`config.mk`:
```
export PLATFORM = ihp-sg13g2
export DESIGN_NAME = pc_stack_unit
export DESIGN_NICKNAME = d
export VERILOG_FILES = /design/src/rtl/pc_stack_unit.sv
export SDC_FILE = /design/constraint.sdc
export NUM_CORES = 1
export LEC_CHECK = 0
export ABC_AREA = 1
export BUFFER_PORTS_ARGS = -buffer_cell sg13g2_buf_4
export CAP_MARGIN = 20
export CORE_MARGIN = 17
export CORE_UTILIZATION = 35
export CTS_CLUSTER_SIZE = 7
export DETAILED_ROUTE_END_ITERATION = 16
export GPL_ROUTABILITY_DRIVEN = 0
export PLACE_DENSITY = 0.61
export SLEW_MARGIN = 20
export SYNTH_ARGS = -nofsm -noshare
export SYNTH_HDL_FRONTEND = slang
export SYNTH_SLANG_ARGS = --single-unit
```
`constraint.sdc`:
```
create_clock -name clock -period 7.1 [get_ports clock]
set_input_delay 1.42 -clock clock [delete_from_list [all_inputs] [get_ports clock]]
set_output_delay 1.42 -clock clock [all_outputs]
set_load 0.05 [all_outputs]
```
`src/rtl/pc_stack_unit.sv`:
```
// Program counter with next-PC selection and a circular return-address stack.
// Every candidate target is derived from the registered PC, so no input reaches PC combinationally.
module pc_stack_unit #(
  parameter int unsigned      WIDTH        = 32,
  parameter int unsigned      RAS_DEPTH    = 8,
  parameter logic [WIDTH-1:0] RESET_VECTOR = '0
) (
  input  logic                         clock,
  input  logic                         reset,
  input  logic                         stall,
  input  logic [1:0]                   sig_pc_src,
  input  logic                         sig_call,
  input  logic [WIDTH-1:0]             I_TypeImmediate,
  input  logic [WIDTH-7:0]             J_TypeImmediate,
  output logic [WIDTH-1:0]             PC,
  output logic [$clog2(RAS_DEPTH):0]   ras_count,
  output logic                         ras_empty,
  output logic                         ras_full,
  output logic                         ras_overflow,
  output logic                         ras_underflow
);

  localparam int unsigned PtrW = $clog2(RAS_DEPTH);
  localparam int unsigned CntW = PtrW + 1;

  typedef enum logic [1:0] {
    SrcNext = 2'b00,
    SrcTos  = 2'b01,
    SrcBta  = 2'b10,
    SrcJa   = 2'b11
  } pc_src_e;

  logic [WIDTH-1:0] pc_q, pc_d;
  logic [PtrW-1:0]  top_q, top_d, top_inc;
  logic [CntW-1:0]  cnt_q, cnt_d;
  logic             ovf_q, ovf_d;
  logic             unf_q, unf_d;
  logic             push;
  logic [WIDTH-1:0] stack_q [RAS_DEPTH];

  logic [WIDTH-1:0] pc_inc, pc_bta, pc_ja;
  logic             cnt_zero, cnt_max;

  assign pc_inc   = pc_q + WIDTH'(1);
  assign pc_bta   = pc_q + I_TypeImmediate;
  assign pc_ja    = {pc_q[WIDTH-1:WIDTH-6], J_TypeImmediate};
  assign top_inc  = top_q + PtrW'(1);
  assign cnt_zero = (cnt_q == '0);
  assign cnt_max  = (cnt_q == CntW'(RAS_DEPTH));

  always_comb begin
    pc_d  = pc_q;
    top_d = top_q;
    cnt_d = cnt_q;
    ovf_d = ovf_q;
    unf_d = unf_q;
    push  = 1'b0;
    unique case (pc_src_e'(sig_pc_src))
      SrcNext: pc_d = pc_inc;
      SrcBta:  pc_d = pc_bta;
      SrcJa: begin
        pc_d = pc_ja;
        if (sig_call) begin
          // When full, the slot after top holds the oldest entry and is overwritten.
          push  = 1'b1;
          top_d = top_inc;
          if (cnt_max) ovf_d = 1'b1;
          else         cnt_d = cnt_q + CntW'(1);
        end
      end
      SrcTos: begin
        if (cnt_zero) begin
          pc_d  = pc_inc;
          unf_d = 1'b1;
        end else begin
          pc_d  = stack_q[top_q];
          top_d = top_q - PtrW'(1);
          cnt_d = cnt_q - CntW'(1);
        end
      end
      default: pc_d = pc_inc;
    endcase
  end

  always_ff @(posedge clock) begin
    if (reset) begin
      pc_q  <= RESET_VECTOR;
      top_q <= '0;
      cnt_q <= '0;
      ovf_q <= 1'b0;
      unf_q <= 1'b0;
    end else if (!stall) begin
      pc_q  <= pc_d;
      top_q <= top_d;
      cnt_q <= cnt_d;
      ovf_q <= ovf_d;
      unf_q <= unf_d;
    end
  end

  // Storage needs no reset; only the pointer and count define validity.
  always_ff @(posedge clock) begin
    if (!reset && !stall && push) begin
      stack_q[top_inc] <= pc_inc;
    end
  end

  assign PC            = pc_q;
  assign ras_count     = cnt_q;
  assign ras_empty     = cnt_zero;
  assign ras_full      = cnt_max;
  assign ras_overflow  = ovf_q;
  assign ras_underflow = unf_q;

endmodule

```
* Word level (Yosys, flattened, before mapping) *
Memory sizes are Yosys's and may differ from the RTL's. A register that Yosys moved wholly into a read port is not among the register bits.
Index checks and enable logic that the tools add are counted.

cells by class
  mux-type cells = 15
  reductions and logical operators = 12
  equal/unequal tests = 7
  $add $sub $neg = 6
  bitwise logic cells = 2

operator list
  cell                   number
  $pmux 32 s4            1
  $add 32x1->32 const B  1
  $add 32x32->32         1
  $mux 32                1
  $mux 3                 4
  $mux 4                 3
  $pmux 4 s2             1
  $reduce_and 4->1       2
  $ne 2x2->1 const B     3
  $pmux 3 s2             1
  $reduce_and 5->1       1
  $add 4x1->4 const B    1
  $eq 2x2->1 const B     2
  $eq 4x4->1 const B     1
  $logic_not 4->1        1
  $mux 1                 4
  $sub 4x1->4 const B    1
  $add 3x1->3 const B    1
  $reduce_and 3->1       1
  $sub 3x1->3 const B    1
  $eq 2x1->1 const B     1
  $logic_and 1x1->1      2
  $logic_not 1->1        2
  $logic_not 2->1        1
  3 further kinds        4

storage, ports and cells
  memories kept = 1
  register bits after elaboration = 41
  input port bits = 64
  output and inout port bits = 40
  logic and storage cells = 49
  memory bits (writable) = 256

memory list
  memory   depth  width  rd ports  clocked after memory_dff  wr ports  RTL line  text
  stack_q  8      32     1         1                         1         39        logic [WIDTH-1:0] stack_q [RAS_DEPTH];

* Longest topological paths before layout *
Gate-level depths: netlist of the first run.

  word-level depth = 5
  depth in mapped cells = 41
  mapped depth without buffers = 39

* Worst setup path before layout of the first run *
Ideal clock, no wire load.

  path kind = input to register
  from = in I_TypeImmediate[0]
  to = reg pc_q[30] (netlist: PC[30])
  setup time = 0.124 ns
  stages on the path = 32
  data required time = 6.976 ns
  path slack = 3.266 ns
  path buffers = 0
  arrival = 3.710 ns
  cell sequence = nand2_1 > o21ai_1 > nand2_1 > nand3_1 > nand3b_1 > nand2b_1 > nand3_1 > nand2b_1 > nand3_1 > nand2b_1 > nand3_1 > nand2_1 > nand3_1 > nand2_1 > nand3_1 > nand2_1 > nand3_1 > nand2_1 > nand3_1 > nand2_1 > nand3_1 > nand2_1 > nand3_1 > nand2_1 > nand3_1 > nand2_1 > nand3_1 > nand2_1 > nand3_1 > nand3_1 > nand3_1 > a21oi_1

between the ends
  cells in the longest elaborated chain, start to end = 2

RTL lines
  what                    RTL line  text
  start: declaration      13        input logic [WIDTH-1:0] I_TypeImmediate,
  $add 32x32->32          45        assign pc_bta = pc_q + I_TypeImmediate;
  $pmux 32 s4             58        unique case (pc_src_e'(sig_pc_src))
  end signal: assignment  93        pc_q <= pc_d;
  end: declaration        33        logic [WIDTH-1:0] pc_q, pc_d;

Every way passes these cells.
A chain may end at the register's enable or synchronous reset.

* Final worst setup path of the first run *
Same ends and word-level chain as after synthesis.

==> results of run 1 <==
[worst min path at each step]
stage | start | endpoint
floorplan | stack_q[0][0]$_DFFE_PP_ | stack_q[0][0]$_DFFE_PP_
CTS | stack_q[1][3]$_DFFE_PP_ | stack_q[1][3]$_DFFE_PP_
detailed placement | stack_q[1][3]$_DFFE_PP_ | stack_q[1][3]$_DFFE_PP_
global route | stack_q[5][2]$_DFFE_PP_ | stack_q[5][2]$_DFFE_PP_
finish | stack_q[3][2]$_DFFE_PP_ | stack_q[3][2]$_DFFE_PP_
global placement | stack_q[2][0]$_DFFE_PP_ | stack_q[2][0]$_DFFE_PP_
[per-layer routing]
layer	routed length [um]	GRT usage, %	up-vias
Metal1	-	-	7606
Metal5	84	0	-
Metal2	33800	19.1	6642
Metal4	1560	0	11
Metal3	29400	13.3	263
[state kept, by name (all words and copies together), names as in the netlist, named ones only]
register and flops:
stack_q 256, top_q 3, PC 32, ras_overflow 1
ras_count 4, ras_underflow 1
[critical path, delay by kind of cell]
family	cells	cell delay, ns
buf+inv	1	0.07
simple gates	30	2.80
compound gates	2	0.28
[synthesized netlist by cell type, types with 2 or more instances]
cell	number
inv_2	10
nor2b_1	17
nand2_2	6
nor2_2	16
nor4_1	3
xor2_1	4
a21o_1	3
o21ai_1	215
nor2_1	167
nand3_1	140
and3_1	5
nand2_1	240
dfrbpq_1	300
inv_1	223
a221oi_1	33
nand3b_1	23
buf_8	3
a21oi_1	299
mux2_1	57
nand2b_1	67
buf_1	150
and2_1	4
nor3_1	14
xnor2_1	21
a22oi_1	2
buf_2	3
[kinds of logic (layout without fill, tap and decap cells)]
logic type	count (synthesis)	in the layout	share of synthesized area, %
AO/OA/AOI/OAI	552	552	17.6
XOR/XNOR	25	25	1.23
buffers and inverters	391	584	8.44
flip-flops	300	300	49.6
multiplexers	57	57	3.49
other	1	300	0.0245
AND/OR/NAND/NOR	705	705	19.6
[per-stage QoR]
step,instances,hold WS (ns)
final,2523,0.288
after detailed placement,2465,0.282
after global placement,2465,0.277
after CTS,2523,0.290
after floorplan,2330,0.266
after global routing,2523,0.306
[power groups by stage]
stage / Sequential, mW / Clock (mW) / Combinational [mW]
4_1_cts: 2.48 / 1.74 / 0.410
3_5_place_dp: 2.50 / 0 / 0.408
3_3_place_gp: 2.50 / 0 / 0.401
6_report: 2.48 / 1.72 / 0.412
2_1_floorplan: 2.51 / 0 / 0.264
5_1_grt: 2.49 / 1.80 / 0.464
[layout make-up]
class,instances,area (sq um),area share (%)
Multi-Input combinational cell,1339,12400,34.4
Timing Repair Buffer,292,2870,7.95
Clock inverter,1,5.44,0.0151
Clock buffer,57,2590,7.17
Inverter,234,1300,3.60
Sequential cell,300,14700,40.8
Tie cell,300,2180,6.04
==> results_dict.tcl, run 1 <==
set metrics [dict create \
    slew_violations 0 \
    cts_tree "done" \
    ys_ff_latch 300 \
    die_area_sq_um 106000 \
    place_area_sq_um 33500 \
    wirelength_mm 64.8 \
    period_share_pct 62.2 \
    drv_fanout 0 \
    diodes 0 \
    cts-buffers-inserted 52 \
    grt_use_total_pct 7.97 \
    antenna_found_initial 0 \
    period_minus_slack_ns 4.41 \
    ctsLongestPathBuffers 3 \
    rsz0062_at_grt "no" \
    leakage_nw 3140 \
    cts-root-buf "buf_16" \
    synthToLayoutAreaGrowth_pct 21.7 \
    grt-ovfl-total 0 \
    start_util_pct 35.5 \
    p_per_area_nw_per_um2 128 \
    drv_cap 0 \
    post-dp-hpwl_mm 51.5 \
    setup_viol 0 \
    wl_per_cell_um 25.7 \
    h-tree-depth 3 \
    cts_hold_buf 0 \
    slew_headroom_pct 75.2 \
    crit_path_top_delay_cell "o21ai_1" \
    reg2reg_slack_ns 3.21 \
    internal_power_mw 3.75 \
    combPwrFrac_pct 8.9 \
    worstPathRequired_ns 7.25 \
    cts.sink_count 300 \
    fin_total_pwr_mw 4.62 \
    ys_types 32 \
    fillers 5130 \
    yosys.area.top_type "dfrbpq_1" \
    setup_tns_ns 0 \
    avgSynthCellArea_sq_um 14.6 \
    min_delay_path_depth 2 \
    power.switching_uw 863 \
    io_pins 104 \
    drtPass1Iterations 4 \
    drt_iter0_drc 719 \
    drive_above_1_share_pct 7.69 \
    hold_viol_final 0 \
    rr_endpoint "stack_q[3][31]$_DFFE_PP_" \
    r2r_start "PC[0]$_SDFFE_PP0N_" \
    syn_area_sq_um 29600 \
    nNetsFinal 2583 \
    die_w_um 325 \
    cp-endpoint "PC[30]$_SDFFE_PP0P_" \
    clock_latency_ns 0.28 \
    fin_area_sq_um 36000 \
    start_kind "input pin" \
    postLayoutCoreUtil_pct 43.2 \
    dp_slack_ns 2.49 \
    synth_flop_cell "dfrbpq_1" \
    grt_max_degree 9 \
    clockPowerShare_pct 37.3 \
    worst_slew_pin_slew_ns 0.621 \
    numPortBuffers 103 \
    max_freq_mhz 227 \
    ys_warn_count 1 \
    yosys.area.top_type_share_pct 49.6 \
    status "finished clean" \
    postLayoutSetupSlackWorst_ns 2.69 \
    grt_pass1_vias 15000 \
    ir_drop_mv 1.91 \
    cts_resized 0 \
    cp.arrival_ns 4.56 \
    antenna_left 0 \
    drc_errors 0 \
    cts_setup_buffers 0 \
    syn_inst 2031 \
    path_class "in2reg" \
    via_per_inst 5.76 \
    mostFrequentLayoutCells "300 x dfrbpq_1, 300 x tiehi, 299 x a21oi_1" \
    coreArea_sq_um 83400 \
    die_h_um 325 \
    sw_frac_of_total_pct 18.7 \
    startpoint "I_TypeImmediate[0]" \
    tap_cells 0 \
    p_seq_share_pct 53.8 \
    endpoint_kind "flip-flop" \
    crit_path_max_fanout 3 \
    fin_skew_ns 0.00659 \
    cp_common_cell "nand3_1" \
    hp-class "reg2reg" \
    crit_path_max_incr_delay_ns 0.20 \
    worstRegToRegCells 38 \
    clk_pin_slew_ns 0.02 \
    ys_seq_area_share_pct 49.6 \
    synth_area_leaders "dfrbpq_1 50%, a21oi_1 9.2%, o21ai_1 6.6%, nand2_1 5.9%, nand3_1 4.3%" \
    num_vias 14500 \
    rows 76 \
    grt_pass1_wl_mm 101 \
]
Power figures use the tool's default switching activity.
==> run 2, diff against run 1 <==
- ABC_AREA: 1 -> 0
- clock period: 7.1 -> 4.1 ns (I/O delays scaled with it)
==> results_dict.tcl, run 2 <==
set metrics [dict create \
    startpoint "I_TypeImmediate[0]" \
    status "finished clean" \
    crit_chain "buf_4 -> a22oi_1 -> nor2_1 -> a22oi_1 -> nand3_1 -> nand4_1 -> o21ai_1 -> a221oi_1 -> nor4_1 -> nor3_1 -> xnor2_1 -> mux2_1 -> a21o_1" \
    grt_use_total_pct 7.42 \
    critPathTopFamily "simple AND/OR/NAND/NOR gates" \
    setup_viol 0 \
    postLayoutCoreUtil_pct 42.6 \
    cts_hold_buf 0 \
    antenna_found_initial 0 \
    cp_common_cell "a22oi_1" \
    coreArea_sq_um 83400 \
    crit_path_top_delay_cell "o21ai_1" \
    crit_path_max_incr_delay_ns 0.35 \
    drv_fanout 0 \
    synthToLayoutAreaGrowth_pct 19.8 \
    yosys.area.top_type_share_pct 49.6 \
    num_vias 13000 \
    grt-ovfl-total 0 \
    crit_cells 13 \
    postLayoutSetupSlackWorst_ns 1.24 \
    max_freq_mhz 350 \
    hp-class "reg2reg" \
    diodes 0 \
    leakage_nw 3200 \
    p_per_area_nw_per_um2 218 \
    mostFrequentLayoutCells "300 x dfrbpq_1, 300 x tiehi, 220 x o21ai_1" \
    largest_reg_flops 256 \
    ctsLongestPathBuffers 3 \
    place_area_sq_um 32900 \
    period_minus_slack_ns 2.86 \
    clock_latency_ns 0.28 \
    reg2reg_slack_ns 1.26 \
    holdWs_ns 0.280 \
    wl_per_cell_um 28.1 \
    drt_iter0_drc 594 \
    ys_seq_area_share_pct 49.6 \
    ys_types 36 \
    period_share_pct 69.7 \
    wirelength_metal2_mm 31.7 \
    fin_area_sq_um 35500 \
    die_area_sq_um 106000 \
    drc_errors 0 \
    synth_commonest_cells "300 x dfrbpq_1, 220 x o21ai_1, 216 x nand2_1" \
    start_util_pct 35.6 \
    route.metal4.wl_mm 1.44 \
    r2r_start "PC[3]$_SDFFE_PP0N_" \
    synth_area_leaders "dfrbpq_1 50%, mux4_1 8.2%, o21ai_1 6.7%, nand2_1 5.3%, a21oi_1 4.6%" \
    ys_warn_count 1 \
    wl_metal3_mm 27.1 \
    slew_headroom_pct 77.2 \
    worstRegToRegCells 9 \
    cts_setup_buffers 0 \
    start_kind "input pin" \
    clk_pin_slew_ns 0.02 \
    post-dp-hpwl_mm 47.3 \
    worstPathRequired_ns 4.26 \
    cp.arrival_ns 3.02 \
    crit_path_max_fanout 5 \
    layout.cells.non_filler 2144 \
    grt_pass1_vias 13500 \
    drtPass1Iterations 4 \
    wirelength_mm 60.2 \
    setup_tns_ns 0 \
    synthMostInstantiatedCell "dfrbpq_1" \
    grt_pass1_wl_mm 93.9 \
    cts-buffers-inserted 52 \
    dp.cells 2086 \
    die_w_um 325 \
    fillers 4964 \
    drv_cap 0 \
    cts.sink_count 300 \
    grt_max_degree 9 \
    hold_viol_final 0 \
    avgSynthCellArea_sq_um 17.3 \
    slew_violations 0 \
    cts-root-buf "buf_16" \
    via_per_inst 6.08 \
    ir_drop_mv 3.90 \
    io_pins 104 \
    die_h_um 325 \
    fin_skew_ns 0.00865 \
    syn_area_sq_um 29700 \
    rr_endpoint "stack_q[0][28]$_DFFE_PP_" \
    drive_above_1_share_pct 8.07 \
    syn_inst 1718 \
    yosys.area.top_type "dfrbpq_1" \
    h-tree-depth 3 \
    regMostFlops "stack_q" \
    ys_ff_latch 300 \
    cts_resized 0 \
    rows 76 \
    tap_cells 0 \
    highest_layer "Metal5" \
    nNetsFinal 2204 \
    fin_total_pwr_mw 7.73 \
    path_class "in2reg" \
    cp.buffers_inverters 1 \
    cp-endpoint "PC[28]$_SDFFE_PP0P_" \
    numPortBuffers 103 \
    cts_tree "done" \
    worst_slew_pin_slew_ns 0.573 \
    rsz0062_at_grt "no" \
    endpoint_kind "flip-flop" \
    antenna_left 0 \
    synth_flop_cell "dfrbpq_1" \
    dp_slack_ns 0.995 \
]
[run 2: kinds of logic (layout without fill, tap and decap cells)]
kind of cell | count (synthesis) | count (layout) | synth area share, %
buffers and inverters | 243 | 370 | 6.28
muxes | 102 | 102 | 10.5
and+or+nand+nor | 546 | 546 | 14.9
DFF | 300 | 300 | 49.6
xor gates and xnor gates | 89 | 89 | 4.36
other | 1 | 300 | 0.0245
AOI/OAI and AO/OA | 437 | 437 | 14.3
[run 2: how the worst min path moves through the flow]
stage	startpoint	endpoint	slack [ns]	cells after the start
5_1_grt	stack_q[5][5]$_DFFE_PP_	stack_q[5][5]$_DFFE_PP_	0.30	2
4_1_cts	stack_q[4][7]$_DFFE_PP_	stack_q[4][7]$_DFFE_PP_	0.28	2
3_5_place_dp	stack_q[4][7]$_DFFE_PP_	stack_q[4][7]$_DFFE_PP_	0.28	2
3_3_place_gp	stack_q[3][17]$_DFFE_PP_	stack_q[3][17]$_DFFE_PP_	0.27	2
2_1_floorplan	stack_q[2][0]$_DFFE_PP_	stack_q[2][0]$_DFFE_PP_	0.26	2
6_report	stack_q[5][9]$_DFFE_PP_	stack_q[5][9]$_DFFE_PP_	0.28	2
[run 2: layout make-up]
cell class              count  area, sq um  area share, %
clock buffers              57         2590           7.28
inverters                  35          191          0.536
tie cells                 300         2180           6.13
multi-input cells        1174        13100           36.9
flip-flops and latches    300        14700           41.4
repair buffers            277         2770           7.81
clock inverters             1         5.44         0.0153
[run 2: report_power, final]
part / switching [mW] / total [mW] / internal (mW)
combinational: 0.366 / 0.611 / 0.245
clock: 0.939 / 2.96 / 2.02
sequential: 0.0524 / 4.16 / 4.10
[run 2: tightest hold or removal path, stage by stage, from the launching register on]
cell and delay (ns):
dfrbpq_1 0.17, nand2_1 0.03, o21ai_1 0.04
[run 2: layer usage]
| layer | vias to the layer above | GRT usage [%] |
|---|---|---|
| Metal4 | 2 | 0.124 |
| Metal1 | 6788 | - |
| Metal5 | - | 0 |
| Metal3 | 214 | 12.1 |
| Metal2 | 6029 | 18.1 |
==> run 3, diff against run 2 <==
- PLACE_DENSITY: 0.61 -> 0.63
- clock period: 4.1 -> 2.3 ns (I/O delays scaled with it)
==> results_dict.tcl, run 3 (synthesis results as in run 2) <==
set metrics [dict create \
    antenna_found_initial 0 \
    ctsLongestPathBuffers 3 \
    post-dp-hpwl_mm 48.8 \
    clock_latency_ns 0.27 \
    rows 76 \
    postLayoutSetupSlackWorst_ns 0.119 \
    grt_use_total_pct 7.58 \
    period_share_pct 94.8 \
    cts.sink_count 300 \
    tap_cells 0 \
    hp-class "reg2reg" \
    drt_iter0_drc 562 \
    worstPathRequired_ns 2.46 \
    crit_path_max_fanout 5 \
    h-tree-depth 3 \
    slew_violations 0 \
    max_freq_mhz 458 \
    leakage_nw 3150 \
    grt_busiest_layer "Metal2" \
    dp_slack_ns -0.157 \
    cts-root-buf "buf_16" \
    grt_pass1_vias 13700 \
    ir_drop_mv 7.31 \
    setup_viol 0 \
    mostFrequentLayoutCells "300 x tiehi, 291 x dfrbpq_1, 227 x buf_1" \
    largest_reg_flops 256 \
    metal3_usage_pct 11.8 \
    die_area_sq_um 106000 \
    start_util_pct 35.6 \
    gr-usage-metal2_pct 19.2 \
    start_kind "input pin" \
    postLayoutCoreUtil_pct 43.9 \
    coreArea_sq_um 83400 \
    cp.arrival_ns 2.34 \
    crit_path_max_incr_delay_ns 0.23 \
    drv_fanout 0 \
    slew_headroom_pct 80.8 \
    crit_chain "buf_4 -> a22oi_1 -> o21ai_1 -> nor3_1 -> nand3_1 -> nand4_1 -> buf_2 -> o21ai_1 -> buf_2 -> a221oi_1 -> nor4_2 -> nor3_2 -> xnor2_1 -> mux2_1 -> a21o_1" \
    period_minus_slack_ns 2.18 \
    fin_skew_ns 0.00695 \
    grt_use_metal4_pct 0.0682 \
    grt_max_degree 9 \
    status "finished clean" \
    diodes 0 \
    endpoint_kind "flip-flop" \
    cts-buffers-inserted 52 \
    die_h_um 325 \
    p_per_area_nw_per_um2 381 \
    crit_path_top_delay_cell "nor4_2" \
    wirelength_mm 62.0 \
    nNetsFinal 2297 \
    clk_pin_slew_ns 0.02 \
    grt_pass1_wl_mm 96.0 \
    die_w_um 325 \
    cts_tree "done" \
    layout_commonest_cell "tiehi" \
    regMostFlops "stack_q" \
    wl_per_cell_um 27.5 \
    numPortBuffers 103 \
    drv_cap 0 \
    num_vias 13500 \
    grt-ovfl-total 0 \
    worst_slew_pin_slew_ns 0.481 \
    synthToLayoutAreaGrowth_pct 23.4 \
    hold_viol_final 0 \
    drc_errors 0 \
    drive_above_1_share_pct 10.6 \
    antenna_left 0 \
    via_per_inst 5.98 \
    drtPass1Iterations 4 \
    io_pins 104 \
    path_class "in2reg" \
]
[run 3: changes by cell type in the layout (fill, tap and decap cells not counted), moves of 6 or more]
cell	delta
buf_8	+6
dfrbpq_2	+9
buf_2	+31
dfrbpq_1	-9
buf_1	+59
buf_4	+10
[run 3: power by group]
group          internal [mW]  switching (mW)
Sequential              7.32          0.0970
Combinational          0.476           0.673
Clock                   3.66            1.70
Total                   11.5            2.47
[run 3: worst max-delay path: cells and delay by family]
kind                   cells  cell delay [ns]
buffers and inverters      3             0.33
AND/OR/NAND/NOR            5             0.61
multiplexers               1             0.18
AO/OA/AOI/OAI              5             0.64
XOR/XNOR                   1             0.11
[run 3: area by class of cell]
cell class / instances / area [sq um]
clock buffers: 70 / 2680
clock inverters: 1 / 5.44
fillers: 4929 / 46800
inverters: 35 / 191
multi-input cells: 1174 / 13200
flip-flops and latches: 300 / 14700
tie cells: 300 / 2180
repair buffers: 370 / 3680
[run 3: metrics by stage]
step	power [mW]	TNS [ns]	hold slack (ns)	cells	cell area [sq um]
detailed placement	8.59	-1.11	0.275	2169	33800
CTS	13.9	0	0.283	2240	36500
finish	13.9	0	0.279	2250	36600
global route	14.3	-0.0209	0.294	2250	36600
floorplan	8.24	0	0.262	2017	31900
global placement	8.57	-0.480	0.271	2169	33800
[run 3: path summary, 6_finish.rpt]
kind,to,startpoint,slack (ns),cells after the start
worst max-delay path,PC[28]$_SDFFE_PP0P_,I_TypeImmediate[7],0.12,15
worst min register to register,stack_q[3][4]$_DFFE_PP_,stack_q[3][4]$_DFFE_PP_,0.28,2
worst min-delay path,stack_q[3][4]$_DFFE_PP_,stack_q[3][4]$_DFFE_PP_,0.28,2
worst max register to register,stack_q[5][26]$_DFFE_PP_,PC[0]$_SDFFE_PP0N_,0.16,12
[run 3: routing by layer]
layer	share of wire (%)	wire length, um
Metal3	43	26700
Metal5	0.056	35
Metal4	2.9	1770
Metal2	54	33500
[run 3: repair_timing]
| item | in CTS | in global routing |
|---|---|---|
| setup endpoints to repair | 0 | 58 |
| hold buffers | 0 | 0 |
| setup buffers | 0 | 10 |
| gates resized for setup | 0 | 18 |
